`config.mk`:
```
export PLATFORM = asap7
export DESIGN_NAME = sr_sipo_rx_flat
export DESIGN_NICKNAME = d
export VERILOG_FILES = /design/src/rtl/sr_sipo_if.sv /design/src/rtl/sr_sipo_rx.sv /design/src/flat_wrapper.sv
export SDC_FILE = /design/constraint.sdc
export NUM_CORES = 1
export LEC_CHECK = 0
export BUFFER_PORTS_ARGS = -buffer_cell BUFx4_ASAP7_75t_R
export CAP_MARGIN = 10
export CORE_ASPECT_RATIO = 1.1
export CORE_MARGIN = 1.5
export CORE_UTILIZATION = 45
export CORNER = TC
export CTS_CLUSTER_DIAMETER = 20
export DETAILED_ROUTE_END_ITERATION = 10
export HOLD_SLACK_MARGIN = 8.0
export PLACE_DENSITY = 0.68
export SYNTH_ARGS = -nofsm -noshare
export SYNTH_HDL_FRONTEND = slang
export SYNTH_SLANG_ARGS = --single-unit
```
`constraint.sdc`:
```
# times in ps, capacitances in fF
create_clock -name clk -period 210 [get_ports clk]
set_input_delay 42 -clock clk [delete_from_list [all_inputs] [get_ports clk]]
set_output_delay 42 -clock clk [all_outputs]
set_load 1 [all_outputs]
```
`src/rtl/sr_sipo_if.sv`:
```
// Bus between the serial link, the sr_sipo_rx receiver and its parallel consumer.
// master = receiver view (drives the parallel side), slave = link/consumer view.
interface sr_sipo_if #(
  parameter int WIDTH = 4
);
  logic             si_valid;
  logic             sof;
  logic             si;
  logic [WIDTH-1:0] po;
  logic             po_valid;
  logic             po_ready;
  logic             busy;
  logic             overrun;
`ifdef SR_SIPO_PARITY_EN
  logic             parity_err;

  modport master (
    input  si_valid, sof, si, po_ready,
    output po, po_valid, busy, overrun, parity_err
  );
  modport slave (
    output si_valid, sof, si, po_ready,
    input  po, po_valid, busy, overrun, parity_err
  );
`else
  modport master (
    input  si_valid, sof, si, po_ready,
    output po, po_valid, busy, overrun
  );
  modport slave (
    output si_valid, sof, si, po_ready,
    input  po, po_valid, busy, overrun
  );
`endif
endinterface

```
`src/rtl/sr_sipo_rx.sv`:
```
// Serial-in/parallel-out receiver: sof-framed strobed bits assembled into a word with valid/ready output.
// Optional even-parity trailer bit when SR_SIPO_PARITY_EN is defined (adds parity_err).
module sr_sipo_rx #(
  parameter int WIDTH     = 4,
  parameter bit MSB_FIRST = 1'b1
) (
  input  logic      clk,
  input  logic      rst,
  sr_sipo_if.master bus
);
`ifdef SR_SIPO_PARITY_EN
  localparam int NBITS = WIDTH + 1;
`else
  localparam int NBITS = WIDTH;
`endif
  localparam int CW = $clog2(WIDTH + 1);

  typedef enum logic {IDLE, SHIFT} state_t;

  state_t           state_q, state_d;
  logic [CW-1:0]    cnt_q, cnt_d;
  logic [WIDTH-1:0] sh_q, sh_d;
  logic [WIDTH-1:0] po_q, po_d;
  logic             po_valid_q, po_valid_d;
  logic             busy_q, busy_d;
  logic             overrun_q, overrun_d;
  logic             complete, xfer;
  logic [WIDTH-1:0] word;
`ifdef SR_SIPO_PARITY_EN
  logic             par_q, par_d;
  logic             perr_q, perr_d;
  logic             word_perr;
`endif

  function automatic logic [WIDTH-1:0] shift_in(input logic [WIDTH-1:0] cur, input logic b);
    logic [WIDTH-1:0] r;
    if (MSB_FIRST) begin
      r    = cur << 1;
      r[0] = b;
    end else begin
      r          = cur >> 1;
      r[WIDTH-1] = b;
    end
    return r;
  endfunction

  always_comb begin
    state_d    = state_q;
    cnt_d      = cnt_q;
    sh_d       = sh_q;
    po_d       = po_q;
    po_valid_d = po_valid_q;
    overrun_d  = 1'b0;
    complete   = 1'b0;
    word       = sh_q;
    xfer       = po_valid_q & bus.po_ready;
`ifdef SR_SIPO_PARITY_EN
    par_d      = par_q;
    perr_d     = perr_q;
    word_perr  = 1'b0;
`endif

    if (xfer) po_valid_d = 1'b0;

    // sof restarts from an empty register in either state; the partial word is simply discarded
    if (bus.si_valid) begin
      if (bus.sof) begin
        if (NBITS == 1) begin
          complete = 1'b1;
          word     = shift_in('0, bus.si);
          state_d  = IDLE;
          cnt_d    = '0;
          sh_d     = '0;
        end else begin
          sh_d    = shift_in('0, bus.si);
          cnt_d   = CW'(1);
          state_d = SHIFT;
`ifdef SR_SIPO_PARITY_EN
          par_d   = bus.si;
`endif
        end
      end else if (state_q == SHIFT) begin
        if (int'(cnt_q) == NBITS - 1) begin
          complete = 1'b1;
          state_d  = IDLE;
          cnt_d    = '0;
          sh_d     = '0;
`ifdef SR_SIPO_PARITY_EN
          word      = sh_q;
          word_perr = par_q ^ bus.si;
`else
          word      = shift_in(sh_q, bus.si);
`endif
        end else begin
          sh_d  = shift_in(sh_q, bus.si);
          cnt_d = cnt_q + 1'b1;
`ifdef SR_SIPO_PARITY_EN
          par_d = par_q ^ bus.si;
`endif
        end
      end
    end

    if (complete) begin
      if (!po_valid_q || xfer) begin
        po_d       = word;
        po_valid_d = 1'b1;
`ifdef SR_SIPO_PARITY_EN
        perr_d     = word_perr;
`endif
      end else begin
        overrun_d = 1'b1;
      end
    end

    busy_d = (state_d == SHIFT);
  end

  always_ff @(posedge clk) begin
    if (rst) begin
      state_q    <= IDLE;
      cnt_q      <= '0;
      sh_q       <= '0;
      po_q       <= '0;
      po_valid_q <= 1'b0;
      busy_q     <= 1'b0;
      overrun_q  <= 1'b0;
`ifdef SR_SIPO_PARITY_EN
      par_q      <= 1'b0;
      perr_q     <= 1'b0;
`endif
    end else begin
      state_q    <= state_d;
      cnt_q      <= cnt_d;
      sh_q       <= sh_d;
      po_q       <= po_d;
      po_valid_q <= po_valid_d;
      busy_q     <= busy_d;
      overrun_q  <= overrun_d;
`ifdef SR_SIPO_PARITY_EN
      par_q      <= par_d;
      perr_q     <= perr_d;
`endif
    end
  end

  assign bus.po       = po_q;
  assign bus.po_valid = po_valid_q;
  assign bus.busy     = busy_q;
  assign bus.overrun  = overrun_q;
`ifdef SR_SIPO_PARITY_EN
  assign bus.parity_err = perr_q;
`endif
endmodule
```
`src/flat_wrapper.sv`:
```
// flat-port wrapper written by rule: the top's interface ports become plain ports
module sr_sipo_rx_flat 
#(
  parameter int WIDTH     = 4,
  parameter bit MSB_FIRST = 1'b1
)
  (clk, rst, bus_si_valid, bus_sof, bus_si, bus_po_ready, bus_po, bus_po_valid, bus_busy, bus_overrun);
  sr_sipo_if #(.WIDTH(WIDTH)) bus_i ();
  input  logic clk;
  input  logic rst;
  input wire logic [$bits(bus_i.si_valid)-1:0] bus_si_valid;
  input wire logic [$bits(bus_i.sof)-1:0] bus_sof;
  input wire logic [$bits(bus_i.si)-1:0] bus_si;
  input wire logic [$bits(bus_i.po_ready)-1:0] bus_po_ready;
  output wire logic [$bits(bus_i.po)-1:0] bus_po;
  output wire logic [$bits(bus_i.po_valid)-1:0] bus_po_valid;
  output wire logic [$bits(bus_i.busy)-1:0] bus_busy;
  output wire logic [$bits(bus_i.overrun)-1:0] bus_overrun;
  assign bus_i.si_valid = bus_si_valid;
  assign bus_i.sof = bus_sof;
  assign bus_i.si = bus_si;
  assign bus_i.po_ready = bus_po_ready;
  assign bus_po = bus_i.po;
  assign bus_po_valid = bus_i.po_valid;
  assign bus_busy = bus_i.busy;
  assign bus_overrun = bus_i.overrun;
  sr_sipo_rx #(.WIDTH(WIDTH), .MSB_FIRST(MSB_FIRST)) u_core (.clk(clk), .rst(rst), .bus(bus_i));
endmodule
```
# Word-level counts from Yosys, hierarchy flattened
# Index checks and enable logic that the tools add are counted.
# totals
regBits	14
input_bits	6
word_cells	37
# classes
n_addsub	1
eq_ne	1
n_mux	21
bitwise_logic	2
reduce_logical	6
# ops
operator	count
two-way mux 4 bit	7
two-way mux 1 bit	11
two-way mux 3 bit	3
AND reduction 2 bit	2
adder 3 x 1 -> 3 bit, second input constant	1
== test 3 bit, second input constant	1
nonzero test 2 bit	1
OR reduction 2 bit	1
bitwise AND 1 bit	1
logical NOT 1 bit	1
logical OR 1 bit	1
inverter 1 bit	1

# Longest topological paths before layout
# depth
word_depth	7
mapped_depth	4
mapped_depth_nobuf	4

# Least setup slack after synthesis
# Ideal clock, no wire load.
# synth_timing
path_kind	register -> register
startpoint	reg u_core.cnt_q[0]
endpoint	reg u_core.po_q[2] (netlist: u_core.bus.po[2])
setup_ps	20.1
arrival_ps	183.1
setup_slack_ps	6.8
path_stages_with_launch	5
period_less_slack_ps	203.2
path_cell_list	DFFHQNx1 -> NOR2x2 -> AND5x2 -> AO21x1 -> OA211x2
# synth_between
elab_chain_len	6
# synth_lines
element	line	source
start, declared	sr_sipo_rx.sv:21	logic [CW-1:0] cnt_q, cnt_d;
start signal, assigned	sr_sipo_rx.sv:134	cnt_q <= cnt_d;
== test 3 bit (*)	sr_sipo_rx.sv:83	if (int'(cnt_q) == NBITS - 1) begin
two-way mux 1 bit	sr_sipo_rx.sv:83	
two-way mux 1 bit	sr_sipo_rx.sv:82	end else if (state_q == SHIFT) begin
two-way mux 1 bit	sr_sipo_rx.sv:67	if (bus.sof) begin
two-way mux 1 bit	sr_sipo_rx.sv:66	if (bus.si_valid) begin
AND reduction 2 bit (no source line)	n/a	
end signal, assigned	sr_sipo_rx.sv:136	po_q <= po_d;
end, declared	sr_sipo_rx.sv:23	logic [WIDTH-1:0] po_q, po_d;
# Every way passes the cells marked *; elsewhere a longest branch is shown, timed or not.
# A chain may end at the register's enable or synchronous reset.

# Final worst setup path
# layout_timing
startpoint	reg u_core.cnt_q[0]
endpoint	reg u_core.po_q[0] (netlist: u_core.bus.po[0])
# The elaborated chain is that of the path after synthesis.

==> impl_metrics.json <==
{
  "status": "complete, no violations",
  "yosysTopAreaCell": "DFFHQNx1",
  "min_path_type": "input pin to flop",
  "cp.required_ps": 240,
  "hold_viol_final": 0,
  "rsz0062_at_grt": "no",
  "layout_common_cells": "DFFHQNx1 (13), INVx1 (12), BUFx4 (12)",
  "hold_buffers": 0,
  "route.m4.wl_um": 13,
  "period_needed_ps": 199,
  "tritoncts": "done",
  "max-slew-margin-rel": 0.856,
  "initial_utilization": 0.472,
  "gp_congestion": 0.496,
  "p_leak_uw": 0.0104,
  "fin_crit_sh": 0.946,
  "firstDrtPassIters": 2,
  "finish.instance_area_um2": 11.0,
  "cp_slowest_cell": "DFFHQNx1",
  "power_density_nw_per_um2": 12100,
  "setup_violations": 0,
  "dpl.hpwl_um": 115,
  "wl_m2_um": 53,
  "h-tree-depth": 1,
  "max_clock_freq_mhz": 5030,
  "place.port_buffers": 12,
  "grt_usage": 0.0349,
  "netlist.area_leader.share": 0.465,
  "drt_iter0_drc": 7,
  "ant_nets": 0,
  "n_antenna_cell": 0,
  "final.setup.tns_ps": 0,
  "vias": 567,
  "overflow": 0,
  "irDropWorstVdd_v": 0.00317,
  "drt_wl_total_um": 134,
  "clk_pin_slew_worst_paths_ps": 23,
  "vias_per_cell": 4.97,
  "worstPathMaxFanout": 7,
  "layout-drive-gt1-share": 0.415,
  "fin_nets": 89,
  "skew_ps": 2.88,
  "worst_pin_slew_ps": 46.2,
  "grt_pass1_vias": 567,
  "syn_area_um2": 8.15,
  "slowest_delay_ps": 65,
  "syn2layout_area_growth_pct": 34.5,
  "die_height_um": 7.46,
  "netlist_top_cells_area": "DFFHQNx1 (47%), NOR2x1 (8.6%), AO21x1 (6.4%)",
  "yosys_warnings": 1,
  "clockBufferDepth": 2,
  "numCtsBuffers": 3,
  "synth_seq_cells": 13,
  "arrival_ps": 229,
  "ys_seq_area_frac": 0.465,
  "coreArea_um2": 17.3,
  "grt_max_degree": 8,
  "clock_sinks": 13,
  "synth.net_count": 68,
  "cts_resized": 0,
  "dpl_cell_area_um2": 10.7,
  "cp-end-kind": "flop",
  "grt_first_pass_wirelength_um": 231,
  "num_rows": 16,
  "dp_slack_ps": 5.51,
  "die_area_um2": 52.7,
  "post-route-drc-count": 0,
  "setup_ws_ps": 11.3,
  "postCtsSetupBuffers": 0,
  "route.m3.wl_um": 61,
  "synth_cell_types": 19,
  "syn_inst": 62,
  "root_buffer": "BUFx2",
  "postSynthAreaPerCell_um2": 0.131,
  "cp-start-kind": "flop",
  "report.final.slew_viol_count": 0,
  "final_common_cell": "DFFHQNx1",
  "clk_latency_ps": 41,
  "post_drt_wl_per_cell_um": 1.18,
  "crit_type": "flop to flop",
  "crit_chain": "NOR2x2, AND5x2, AND4x1, AO21x2",
  "die_w_um": 7.06,
  "pin_count": 13,
  "cap_violations": 0
}
[area by class of cell]
| class | instances | area, um2 |
|---|---|---|
| multi-input cells | 35 | 3.69 |
| well taps | 32 | 0.933 |
| clock buffers | 4 | 0.292 |
| repair buffers | 17 | 1.66 |
| inverters | 13 | 0.598 |
| flip-flops and latches | 13 | 3.79 |
| fillers | 91 | 6.30 |
[worst paths after layout]
kind | to | slack, ps | startpoint | cells after the start
setup reg to reg | u_core.bus.po[0] | 11 | u_core.cnt_q[0] | 4
setup / recovery | u_core.bus.po[0] | 11 | u_core.cnt_q[0] | 4
hold / removal | u_core.sh_q[0] | 31 | bus_si | 2
hold reg to reg | u_core.sh_q[2] | 70 | u_core.sh_q[1] | 2
[kinds of logic after synthesis]
group                  count (synthesis)  synth area share
AO/OA/AOI/OAI                         18             0.229
AND/OR/NAND/NOR                       17             0.224
buffers and inverters                 14            0.0823
flip-flops                            13             0.465
[where the power goes]
group	internal (uW)	switching (uW)	total, uW
sequential	74.7	1.39	76.1
clock	19.3	22.6	42.0
combinational	7.32	6.79	14.1
total	101	30.8	132
[critical path: cells and delay by family (launching register included)]
kind	cells	cell delay, ps
flops	1	65
simple gates	3	104
compound gates	1	17
[sequential cells by signal, indices dropped and copies added (netlist names)]
register and count:
u_core.bus.po 4, u_core.cnt_q 3, u_core.sh_q 3, u_core.bus.overrun 1
u_core.bus.po_valid 1, u_core.state_q 1
[synth_stat cells]
cell and instances:
AO21x2 1, INVx3 1, AND4x1 1, AND3x1 2, AO32x1 3, OR3x1 1, AND5x2 1, NAND2x1 1
INVx1 12, DFFHQNx1 13, OR2x2 1, AOI21x1 1, NOR2x1 8, NOR2x2 1, OA211x2 4, BUFx2 1
AO21x1 6, NAND2x2 1, OA21x2 3
[per-stage QoR]
step / instances / total power [uW] / hold slack [ps] / util
3_3_place_gp: 110 / 93.1 / 69.7 / 0.618
5_1_grt: 114 / 136 / 28.9 / 0.635
4_1_cts: 114 / 133 / 30.2 / 0.635
6_report: 114 / 132 / 31.2 / 0.635
2_1_floorplan: 62 / 86.5 / 52.4 / -
3_5_place_dp: 110 / 93.2 / 70.6 / 0.618
[routing by layer]
layer / vias to the layer above / track usage / part of all wire
M7: - / 0 / 0
M6: 0 / 0 / 0
M5: 0 / 0.0156 / 0.030
M4: 8 / 0.0190 / 0.097
M3: 32 / 0.0664 / 0.46
M2: 280 / 0.0705 / 0.40
M1: 247 / - / -
Note: power is estimated with default switching activity, not from simulation.
